`src/rtl/if_fetch_unit_pkg.sv`:
```
// Shared types and constants for the instruction-fetch stage.
// Holds the fetch FSM encoding and the reset/sequential PC values.
package if_fetch_unit_pkg;

  typedef enum logic {
    S_REQ  = 1'b0,
    S_DROP = 1'b1
  } fetch_state_e;

  localparam logic [31:0] RESET_PC = 32'h0000_3000;
  localparam int          PC_STEP  = 4;

endpackage

```
`src/rtl/if_fetch_unit_queue.sv`:
```
// Two-entry synchronous FIFO with flush and occupancy count.
// Head entry is presented combinationally on rdata_o.
module fetch_queue #(
  parameter int W = 64
) (
  input  logic         clk,
  input  logic         rst,
  input  logic         flush_i,
  input  logic         push_i,
  input  logic [W-1:0] wdata_i,
  input  logic         pop_i,
  output logic [W-1:0] rdata_o,
  output logic         valid_o,
  output logic [1:0]   count_o
);

  logic [W-1:0] mem_q [2];
  logic         rd_ptr_q, wr_ptr_q;
  logic [1:0]   count_q, count_d;
  logic         do_push, do_pop;

  assign do_pop  = pop_i && (count_q != 2'd0);
  // A push into a full queue is legal only while the head leaves.
  assign do_push = push_i && ((count_q != 2'd2) || do_pop);
  assign count_d = count_q + {1'b0, do_push} - {1'b0, do_pop};

  assign rdata_o = mem_q[rd_ptr_q];
  assign valid_o = (count_q != 2'd0);
  assign count_o = count_q;

  always_ff @(posedge clk) begin
    if (rst) begin
      mem_q[0] <= '0;
      mem_q[1] <= '0;
      rd_ptr_q <= 1'b0;
      wr_ptr_q <= 1'b0;
      count_q  <= 2'd0;
    end else if (flush_i) begin
      rd_ptr_q <= 1'b0;
      wr_ptr_q <= 1'b0;
      count_q  <= 2'd0;
    end else begin
      if (do_push) begin
        mem_q[wr_ptr_q] <= wdata_i;
        wr_ptr_q        <= ~wr_ptr_q;
      end
      if (do_pop) rd_ptr_q <= ~rd_ptr_q;
      count_q <= count_d;
    end
  end

endmodule

```
`src/rtl/if_fetch_unit.sv`:
```
// Instruction-fetch stage: PC register, imem req/ack handshake,
// redirect handling and a 2-entry buffer towards decode.
module if_fetch_unit
  import if_fetch_unit_pkg::*;
#(
  parameter int ADDR_W = 32,
  parameter int DATA_W = 32,
  parameter logic [ADDR_W-1:0] RESET_PC =
    ADDR_W'(if_fetch_unit_pkg::RESET_PC),
  parameter int PC_STEP = if_fetch_unit_pkg::PC_STEP
) (
  input  logic              clk,
  input  logic              rst,
  input  logic              redirect_valid,
  input  logic [ADDR_W-1:0] redirect_pc,
  output logic              imem_req,
  output logic [ADDR_W-1:0] imem_addr,
  input  logic              imem_ack,
  input  logic [DATA_W-1:0] imem_rdata,
  output logic              out_valid,
  output logic [ADDR_W-1:0] out_pc,
  output logic [DATA_W-1:0] out_instr,
  input  logic              out_ready
);

  localparam int QW = ADDR_W + DATA_W;

  fetch_state_e      state_q, state_d;
  logic [ADDR_W-1:0] pc_q, pc_d;
  logic [ADDR_W-1:0] drop_addr_q, drop_addr_d;

  logic          req_raw, ack;
  logic          q_flush, q_push, q_pop, q_valid;
  logic [QW-1:0] q_rdata;
  logic [1:0]    q_count;

  fetch_queue #(.W(QW)) u_queue (
    .clk     (clk),
    .rst     (rst),
    .flush_i (q_flush),
    .push_i  (q_push),
    .wdata_i ({pc_q, imem_rdata}),
    .pop_i   (q_pop),
    .rdata_o (q_rdata),
    .valid_o (q_valid),
    .count_o (q_count)
  );

  // Request only when the returning word is sure to find a free slot.
  assign req_raw = (state_q == S_DROP) || (q_count != 2'd2);
  assign ack     = imem_ack && req_raw;
  assign q_pop   = q_valid && out_ready;

  assign imem_req  = !rst && req_raw;
  assign imem_addr = rst ? '0 :
                     (state_q == S_DROP) ? drop_addr_q : pc_q;
  assign out_valid = !rst && q_valid;
  assign out_pc    = rst ? '0 : q_rdata[QW-1:DATA_W];
  assign out_instr = rst ? '0 : q_rdata[DATA_W-1:0];

  always_comb begin
    state_d     = state_q;
    pc_d        = pc_q;
    drop_addr_d = drop_addr_q;
    q_flush     = 1'b0;
    q_push      = 1'b0;
    unique case (state_q)
      S_REQ: begin
        if (redirect_valid) begin
          pc_d    = redirect_pc;
          q_flush = 1'b1;
          if (req_raw && !ack) begin
            state_d     = S_DROP;
            drop_addr_d = pc_q;
          end
        end else if (ack) begin
          q_push = 1'b1;
          pc_d   = pc_q + ADDR_W'(PC_STEP);
        end
      end
      S_DROP: begin
        q_flush = redirect_valid;
        if (redirect_valid) pc_d = redirect_pc;
        if (ack) state_d = S_REQ;
      end
      default: state_d = S_REQ;
    endcase
  end

  always_ff @(posedge clk) begin
    if (rst) begin
      state_q     <= S_REQ;
      pc_q        <= RESET_PC;
      drop_addr_q <= '0;
    end else begin
      state_q     <= state_d;
      pc_q        <= pc_d;
      drop_addr_q <= drop_addr_d;
    end
  end

endmodule
```
`config.mk`:
```
export PLATFORM = asap7
export DESIGN_NAME = if_fetch_unit
export DESIGN_NICKNAME = d
export VERILOG_FILES = /design/src/rtl/if_fetch_unit_pkg.sv /design/src/rtl/if_fetch_unit_queue.sv /design/src/rtl/if_fetch_unit.sv
export SDC_FILE = /design/constraint.sdc
export NUM_CORES = 1
export LEC_CHECK = 0
export ABC_AREA = 1
export BUFFER_PORTS_ARGS = -buffer_cell BUFx3_ASAP7_75t_R
export CAP_MARGIN = 0
export CORE_MARGIN = 1
export CORE_UTILIZATION = 40
export CORNER = BC
export CTS_BUF_LIST = BUFx4_ASAP7_75t_R
export DETAILED_ROUTE_END_ITERATION = 6
export PLACE_DENSITY_LB_ADDON = 0.05
export SLEW_MARGIN = 20
export SYNTH_ARGS = -nofsm -noshare
export SYNTH_HDL_FRONTEND = slang
export SYNTH_HIERARCHICAL = 1
export SYNTH_MINIMUM_KEEP_SIZE = 0
export SYNTH_SLANG_ARGS = --single-unit
```
`constraint.sdc`:
```
# times in ps, capacitances in fF
create_clock -name clk -period 292 [get_ports clk]
set_clock_uncertainty 10 [all_clocks]
set_input_delay 73 -clock clk [delete_from_list [all_inputs] [get_ports clk]]
set_output_delay 73 -clock clk [all_outputs]
set_load 3 [all_outputs]
```
==> results.md, run 1 <==
- Setup ws final: -5.877 ps
- Total track usage: 0.09192
- Pleak: 0.1124 µW
- Most frequent cells in the layout: 196 x DFFHQNx1, 179 x INVx1, 141 x AO21x1
- Post-route ant nets: 0
- CTS Hold Bufs: 0
- Fmax: 3.357 GHz
- CP delay by family, top: flip-flops
- TritonCTS clock tree: done
- Worst EP arrival: approximately 210 ps
- GPL Wtd Cong: 0.5612
- CTS clk-pin slew, worst paths: 24 ps
- CP peak stage delay: 61 ps
- Unrepaired setup endpoints after global routing: true
- Worst min path class: in2reg
- First-pass GRT wire length: 5374 µm
- DRC: 0
- Worst Setup End Kind: primary output
- Layout cell share with drive strength beyond 1: 0.3154
- Synth Register Bits: 198
- Share of the synthesized area in the top cell type: 0.3759
- Period utilization: 1.020
- Slew @ Worst Pin: roughly 100 ps
- Most used cell, CP: BUFx6f
- Pre-antenna DRT Iters: 3
- Kind of critical path: reg2out
- Syn avg cell area: 0.1254 µm²
- H-tree levels: 4
- Worst-Skew Late Latency: 60 ps
- Nets: about 1,400
- Non-Filler Instances: 1,520
- Status: finished, violations left
- Finished Cell Area: 178.9 µm²
- Final Max Slew Viols: 0
- Total clock sinks: approximately 200
- M3 wire length: about 1700 µm
- Slowest cell on the critical path: DFFHQNx3
- Minimum clock period after layout: between 200 and 300 ps
- Wire length on M4: 235 µm
- Per-cell routed wire length: 2.303 µm
- Core outline area: 380.0 µm²
- Most common cell after layout, fill and taps aside: DFFHQNx1
- Post-detail-place hpwl: 2504 µm
- Worst Hold Launch: redirect_pc[0]
- Post-Place Cells: 1,472
- Max_slew headroom: 0.6854
- Worst EP required: approximately 210 ps
- Setup crit start kind: flip-flop
- Max Cap Viol: 0
- Syn_nets: between 1,000 and 1,500
- Failing checks: setup timing
- WP buf/inv: 3
- Max clock buf depth: 2
- Vias per inst: approximately 6.8
- # diodes: 0
- M2 wire length: around 1500 µm
- Initial Utilization: 0.4042
- # rows: 72
- Final Hold Viols: 0
- Async S/R FF share, synth: 0
- Die W: 21.60 µm
- Reg-to-reg startpoint: state_q
- Post-Route WL: 3501 µm
- Port Buffers: 166
- Mapped cell area: 153.6 µm²
- CTS Buf Count: 17
- Area growth syn-to-layout: 16.45%
- Crit-path max FO: 13
- Placed cell areas: 168.3 µm²
- Top_reg_cell synth: DFFHQNx1
- Number of global-route vias before repair: 9,869
- Post-synth top area cell: DFFHQNx1
- CTS Root Cell: BUFx4
- Cell variety after synth: 29
- Synth warn: 33
- Total number of vias: 10,400
- Power per cell area: 11,420 nW/µm²
- Largest net degree at the start of global routing: 45
- VDD IR max: 3.427 mV
- Final setup violation count: 59
- Congestion Overflow GR: 0
- DR iter-0 viols: approximately 110
- Sequential area share after synthesis: 0.3759
- Synth Instances: 1,225
- DIE HEIGHT: 21.60 µm
- Boundary Pins: around 170
- Critical Path, Cell by Cell: BUFx6f > BUFx12f > NOR2x1 > AO21x1 > AND2x2 > BUFx6f
- Die area: 466.3 µm²
- Top post-synthesis cells by area: DFFHQNx1 38%, OAI22x1 12%, AO21x1 8.0%, AOI21x1 7.2%, NOR2x1 6.5%
worst reg2reg max path, delay by kind of cell (launching register included):
kind,cells,stage delay (ps)
AND/OR/NAND/NOR,4,80
AO/OA/AOI/OAI,3,46
buffers and inverters,4,67
flip-flops,1,51
through the flow:
step	hold slack (ps)	utilization	setup WS, ps	setup TNS [ps]	power (µW)
2_1_floorplan	23.44	-	51.52	0	1452
3_3_place_gp	24.14	0.4429	27.10	0	1530
3_5_place_dp	24.32	0.4429	26.16	0	1531
4_1_cts	11.49	0.4663	-8.195	-365.9	2055
5_1_grt	10.00	0.4706	-17.32	-896.1	2106
6_report	14.60	0.4706	-5.877	-228.8	2043
final cells by class:
cell class              instances  area (µm²)
flip-flops and latches        198       57.78
inverters                     187       8.325
multi-input cells             738       80.16
fillers                      2069       201.2
clock inverters                14       1.283
clock buffers                  18       1.837
repair buffers                221       25.27
well taps                     144       4.199
routing by layer:
layer	GRT usage	vias to the layer above	part of all wire
M6	0	0	0
M5	0.01920	0	0.021
M1	-	4267	-
M7	0	-	0
M2	0.2208	5642	0.44
M4	0.02520	92	0.067
M3	0.1824	396	0.48
worst paths after layout:
path / endpoint / slack (ps) / cells after the start
setup / recovery: out_pc[9] / -6 / 6
hold / removal: pc_q[0] / 15 / 2
setup reg to reg: u_queue/mem_q[0][0] / 26 / 11
hold reg to reg: u_queue/mem_q[0][9] / 25 / 1
power breakdown:
group	switching [µW]	internal, µW
Sequential	51.0	1070
Clock	373	173
Combinational	217	163
Total	641	1400
timing repair:
action	4_1_cts	5_1_grt
resized for setup	88	24
setup buffers	5	2
pin swaps	1	1
endpoints found under the setup margin	90	88
cloned	7	2
state kept, by name, indices dropped and copies added, names as in the netlist, named ones only:
signal	count
drop_addr_q	32
pc_q	32
state_q	1
u_queue/count_o	2
u_queue/mem_q	128
u_queue/rd_ptr_q	1
u_queue/wr_ptr_q	1
cell families (layout without fill, tap and decap cells):
family | Yosys count | after routing | share of synthesized area
XOR/XNOR | 5 | 5 | 0.005316
buffers and inverters | 289 | 440 | 0.1116
AO/OA/AOI/OAI | 438 | 438 | 0.3286
AND/OR/NAND/NOR | 295 | 295 | 0.1786
flip-flops | 198 | 198 | 0.3759
cells in the mapped netlist, types with 2 or more instances:
cell type,instances
AND2x2,84
AND3x1,7
AO21x1,141
AO32x1,2
AOI21x1,95
AOI221x1,2
BUFx2,52
BUFx3,33
BUFx4f,11
BUFx6f,6
DFFHQNx1,198
INVx1,180
INVx2,6
NAND2x1,63
NAND2x2,10
NAND3x1,3
NOR2x1,114
NOR2x2,8
NOR3x1,4
OA211x2,6
OA21x2,33
OAI21x1,30
OAI22x1,128
XOR2x2,4
No activity file was read; power rests on OpenSTA's default activity.
==> inputs of run 2 (changes only) <==
CTS_BUF_LIST = BUFx8_ASAP7_75t_R   (was BUFx4_ASAP7_75t_R)
SKIP_LAST_GASP = 1   (was default)
SYNTH_HIERARCHICAL = default   (was 1)
SYNTH_MINIMUM_KEEP_SIZE = default   (was 0)
==> run 2 against run 1 <==
Against the previous run: the run still ends with setup timing unresolved; routed wire length shrank 0.60%; maximum frequency grew 1.7%; first-iteration DRC count grew 51%; synthesized cell count shrank 7.7%; global-route usage grew 0.083 points; critical path type unchanged; largest cell class unchanged; highest routed layer unchanged.
==> results.md, run 2 <==
- Status: finished, violations left
- Failing checks: setup timing
- Largest net degree at the start of global routing: 87
- TritonCTS clock tree: done
- Number of global-route vias before repair: 9,642
- Power per cell area: around 13,000 nW/µm²
- # rows: 71
- Crit-path max FO: 42
- GPL Wtd Cong: ~0.55
- Die W: around 21 µm
- Synth Instances: ~1,100
- DIE HEIGHT: 21.27 µm
- Share of the synthesized area in the top cell type: 0.3889
- Synth warn: 1
- Finished Cell Area: roughly 170 µm²
- VDD IR max: 4.352 mV
- Port Buffers: 166
- Unrepaired setup endpoints after global routing: true
- CTS Root Cell: BUFx8
- Boundary Pins: 167
- Wire length on M4: 220 µm
- Slew @ Worst Pin: 98.14 ps
- Die area: 452.2 µm²
- Worst min path class: reg2reg
- Mapped cell area: 148.5 µm²
- Max Cap Viol: 0
- Slowest cell on the critical path: DFFHQNx3
- Worst-Skew Late Latency: 51 ps
- Hold Path Sink: u_queue.mem_q[1][57]
- Sequential area share after synthesis: 0.3889
- Post-synth top cells: 198 x DFFHQNx1, 160 x NAND2x1, 144 x INVx1, 129 x OAI22x1, 99 x OA211x2
- Pre-antenna DRT Iters: 4
- Worst Hold Depth: 1
- DRC: 0
- Layout cell share with drive strength beyond 1: 0.3283
- Pleak: 0.1004 µW
- Critical Path, Cell by Cell: BUFx6f > OA211x2 > BUFx3
- Nets: about 1,300
- Post-Route WL: 3480 µm
- Most common cell after layout, fill and taps aside: DFFHQNx1
- Async S/R FF share, synth: 0
- Most common cell in the synthesized netlist: DFFHQNx1
- Setup ws final: -0.9030 ps
- First-pass GRT wire length: 5298 µm
- CP peak stage delay: roughly 56 ps
- Top flop regs: u_queue.mem_q (128), drop_addr_q (32), pc_q (32)
- Synth Register Bits: 198
- Period utilization: 1.003
- WP buf/inv: 2
- Max_slew headroom: 0.6933
- Syn avg cell area: 0.1313 µm²
- Initial Utilization: 0.4029
- Post-detail-place hpwl: 2448 µm
- Post-synth top area cell: DFFHQNx1
- Worst EP arrival: 210 ps
- Syn_nets: 1,200
- Reg-to-reg critical path endpoint: u_queue.mem_q[0][3]
- Fmax: between 3 and 4 GHz
- Total clock sinks: 198
- # diodes: 0
- Minimum clock period after layout: around 290 ps
- Reg-to-reg startpoint: state_q
- Final setup violation count: 8
- Pre-CTS setup slack: 24.94 ps
- Cell variety after synth: 31
- CTS clk-pin slew, worst paths: 17 ps
- Core outline area: 368.5 µm²
- Post-route ant nets: 0
- Vias per inst: between 7 and 8
- Total number of vias: 10,300
- Max reg flops: between 100 and 150
- H-tree levels: 4
- R2R depth: 8
- Final Hold Viols: 0
- Max clock buf depth: 2
- Most frequent cells in the layout: 196 x DFFHQNx1, 191 x BUFx3, 151 x NAND2x1
- Setup crit start kind: flip-flop
- Worst Setup End Kind: primary output
- Design Power: approximately 2200 µW
- CTS Buf Count: 17
- Kind of critical path: reg2out
- Final Max Slew Viols: 0
- Worst Hold Launch: u_queue.mem_q[1][57]
- CP delay by family, top: flip-flops
- Area growth syn-to-layout: 12.71%
- DR iter-0 viols: roughly 170
- Total track usage: 0.09275
- Per-cell routed wire length: 2.486 µm
- Congestion Overflow GR: 0
- M2 wire length: 1530 µm
- Top post-synthesis cells by area: DFFHQNx1 39%, OAI22x1 13%, NAND2x1 9.4%, OA211x2 7.8%, INVx1 4.2%
- M3 wire length: 1646 µm
- Fill count: 2,011
- Worst EP required: 209 ps
- Top_reg_cell synth: DFFHQNx1
- Placed cell areas: 161.7 µm²
- Reg2Reg Setup Slack: 42 ps
- Most flops, register: u_queue.mem_q
-- run 2: changes by cell type in the layout (fill, tap and decap cells not counted), sizes merged, moves of 3 or more --
cell and delta:
AO21 -94, OA211 +93, NAND2 +92, AND2 -75, NOR2 -64, AOI21 -45, INV -38, AND3 +16
BUF -10, AOI221 +5, OAI21 +3, XOR2 -3
-- run 2: routing by layer --
layer	up-vias	GRT usage	part of all wire
M6	0	0	0
M4	99	0.02344	0.063
M7	-	0	0
M3	435	0.1835	0.47
M5	0	0.02174	0.024
M2	5711	0.2226	0.44
M1	4051	-	-
-- run 2: kinds of logic after synthesis --
kind of cell    share of synthesized area
flops                              0.3889
simple gates                       0.1611
compound gates                     0.3342
buf+inv                            0.1137
xor+xnor                         0.002160
-- run 2: how the worst max path moves through the flow --
stage	start	to	slack, ps	depth (start not counted)
2_1_floorplan	rst	out_instr[0]	9	5
3_3_place_gp	rst	out_instr[12]	28	5
3_5_place_dp	rst	out_instr[12]	25	5
4_1_cts	flip-flop	out_instr[5]	3	3
5_1_grt	flip-flop	out_pc[26]	-6	4
6_report	flip-flop	out_instr[4]	-0.9	3
-- run 2: final cells by class --
| cell class | count | area (µm²) | area share |
|---|---|---|---|
| multi-input combinational | 669 | 74.40 | 0.4446 |
| sequential | 198 | 57.78 | 0.3453 |
| timing repair buffer | 210 | 20.03 | 0.1197 |
| inverter | 149 | 6.634 | 0.03964 |
| tap | 142 | 4.141 | 0.02475 |
| clock buffer | 19 | 3.324 | 0.01987 |
| clock inverter | 13 | 1.021 | 0.006099 |
-- run 2: repair_timing --
item                       in CTS  in global routing
hold buffers                    0                  0
gates resized for setup         1                 13
setup buffers                   2                  1
setup endpoints to repair      22                 55
pin swaps                       0                  7
cloned                          0                  1
-- run 2: where the power goes --
group / leakage (µW) / switching (µW) / internal, µW
Combinational: 0.0643 / 211 / 173
Sequential: 0.0325 / 59.8 / 1080
Clock: 0.00361 / 384 / 317
Total: 0.100 / 654 / 1570
-- run 2: metrics by stage --
stage / util / std cells / TNS (ps) / hold slack [ps]
after detailed placement: 0.4388 / 1364 / 0 / 24.36
after CTS: 0.4511 / 1398 / 0 / 22.22
after global routing: 0.4541 / 1400 / -120.4 / 21.01
after global placement: 0.4388 / 1364 / 0 / 24.14
final: 0.4541 / 1400 / -3.400 / 24.28
after floorplan: - / 1131 / 0 / 23.39
==> inputs of run 3 (changes only) <==
SKIP_LAST_GASP = default   (was 1)
==> run 3 against run 2 <==
Against the previous run: the flow still finishes with violations (setup timing); sequential cell count is the same; first-iteration DRC count shrank 5.9%; sequential share of layout area is essentially flat; largest cell class unchanged.
==> results.md, run 3 (synthesis results as in run 2) <==
- Max reg flops: between 100 and 150
- Pleak: 0.1005 µW
- Non-Filler Instances: 1,400
- Reg2Reg Setup Slack: between 40 and 50 ps
- Minimum clock period after layout: 292.3 ps
- VDD IR max: 4.353 mV
- Fill count: 2,010
- Placed cell areas: 161.7 µm²
- Pre-CTS setup slack: 24.94 ps
- Most flops, register: u_queue.mem_q
- Final Hold Viols: 0
- Unrepaired setup endpoints after global routing: true
- Vias per inst: 7.381
- Power per cell area: 13,280 nW/µm²
- Setup ws final: -0.3429 ps
- Largest net degree at the start of global routing: a little under 90
- Total clock sinks: 198
- Crit-path max FO: 51
- Post-Place Cells: 1,364
- Wire length on M4: around 220 µm
- Worst min path class: reg2reg
- Post-route ant nets: 0
- Status: finished, violations left
- Period utilization: 1.001
- Nets: 1,314
- Most frequent cells in the layout: 196 x DFFHQNx1, 191 x BUFx3, 151 x NAND2x1
- Post-detail-place hpwl: between 2000 and 2500 µm
- Area growth syn-to-layout: 12.75%
- DRC: 0
- Max Cap Viol: 0
- CTS clk-pin slew, worst paths: 14 ps
- Total number of vias: 10,330
- Core outline area: 368.5 µm²
- Initial Utilization: 0.4029
- CTS Buf Count: 17
- H-tree levels: 4
- Fmax: roughly 3.4 GHz
- Kind of critical path: in2out
- Number of global-route vias before repair: 9,642
- Multi-input combinational cell area: 74.40 µm²
- Max_slew headroom: 0.6936
- Congestion Overflow GR: 0
- Setup crit start kind: input pin
- Max clock buf depth: 2
- CTS Root Cell: BUFx8
- Most common cell after layout, fill and taps aside: DFFHQNx1
- Hold WS: ~24 ps
- Die W: 21.27 µm
- GPL Wtd Cong: 0.5455
- Worst-Skew Late Latency: approximately 50 ps
- Total track usage: 0.09275
- TritonCTS clock tree: done
- TNS Setup: -0.9357 ps
- # diodes: 0
- Layout cell share with drive strength beyond 1: 0.3283
- # rows: 71
- Worst EP arrival: 209 ps
- Failing checks: setup timing
- First-pass GRT wire length: 5298 µm
- Pre-antenna DRT Iters: 4
- Post-Route WL: 3484 µm
- Die area: between 400 and 500 µm²
- Per-cell routed wire length: ~2.5 µm
- Worst Setup End Kind: primary output
- Top flop regs: u_queue.mem_q (128), drop_addr_q (32), pc_q (32)
- DR iter-0 viols: 159
- Final setup violation count: 5
- M3 wire length: ~1700 µm
- Final Max Slew Viols: 0
- Port Buffers: 166
- Slew @ Worst Pin: 98.06 ps
- M2 wire length: 1530 µm
- Finished Cell Area: 167.4 µm²
- Reg area: between 50 and 60 µm²
- Worst EP required: between 200 and 250 ps
- Boundary Pins: about 170
- DIE HEIGHT: 21.27 µm
-- run 3: cell count changes in the layout (fill, tap and decap cells not counted) --
cell	delta
BUFx10	+1
BUFx6f	-1
-- run 3: worst paths after layout --
| kind | startpoint | end | depth (start not counted) |
|---|---|---|---|
| setup / recovery | rst | out_pc[21] | 5 |
| setup reg to reg | state_q | u_queue.mem_q[0][3] | 8 |
| hold reg to reg | u_queue.mem_q[1][57] | u_queue.mem_q[1][57] | 1 |
| hold / removal | u_queue.mem_q[1][57] | u_queue.mem_q[1][57] | 1 |
-- run 3: critical path: stages --
cell and delay, ps:
BUFx3 13, INVx2 8, BUFx10 18, OA211x2 52
BUFx3 16
-- run 3: cell type report --
| cell class | instances | share of cell area |
|---|---|---|
| clock inverter | 13 | 0.006097 |
| sequential | 198 | 0.3452 |
| multi-input combinational | 669 | 0.4445 |
| inverter | 149 | 0.03963 |
| timing repair buffer | 210 | 0.1200 |
| clock buffer | 19 | 0.01986 |
| tap | 142 | 0.02474 |
-- run 3: metal layers --
| layer | vias up | part of all wire | GRT usage |
|---|---|---|---|
| M7 | - | 0 | 0 |
| M1 | 4051 | - | - |
| M6 | 0 | 0 | 0 |
| M5 | 0 | 0.024 | 0.02174 |
| M3 | 430 | 0.47 | 0.1835 |
| M2 | 5754 | 0.44 | 0.2226 |
| M4 | 99 | 0.063 | 0.02344 |
-- run 3: report_power, final --
group	internal [µW]	switching, µW
Clock	317	384
Combinational	173	211
Sequential	1080	59.8
-- run 3: repair_timing --
action	in CTS	in global routing
resized for setup	1	14
endpoints found under the hold margin	0	0
pin swaps	0	7
setup endpoints to repair	22	55
setup buffers	2	1
cloned	0	1
hold buffers	0	0
-- run 3: metrics by stage --
stage                     power (µW)    util
after floorplan                 1466       -
after global placement          1555  0.4388
after detailed placement        1554  0.4388
after CTS                       2235  0.4511
after global routing            2283  0.4542
final                           2223  0.4542
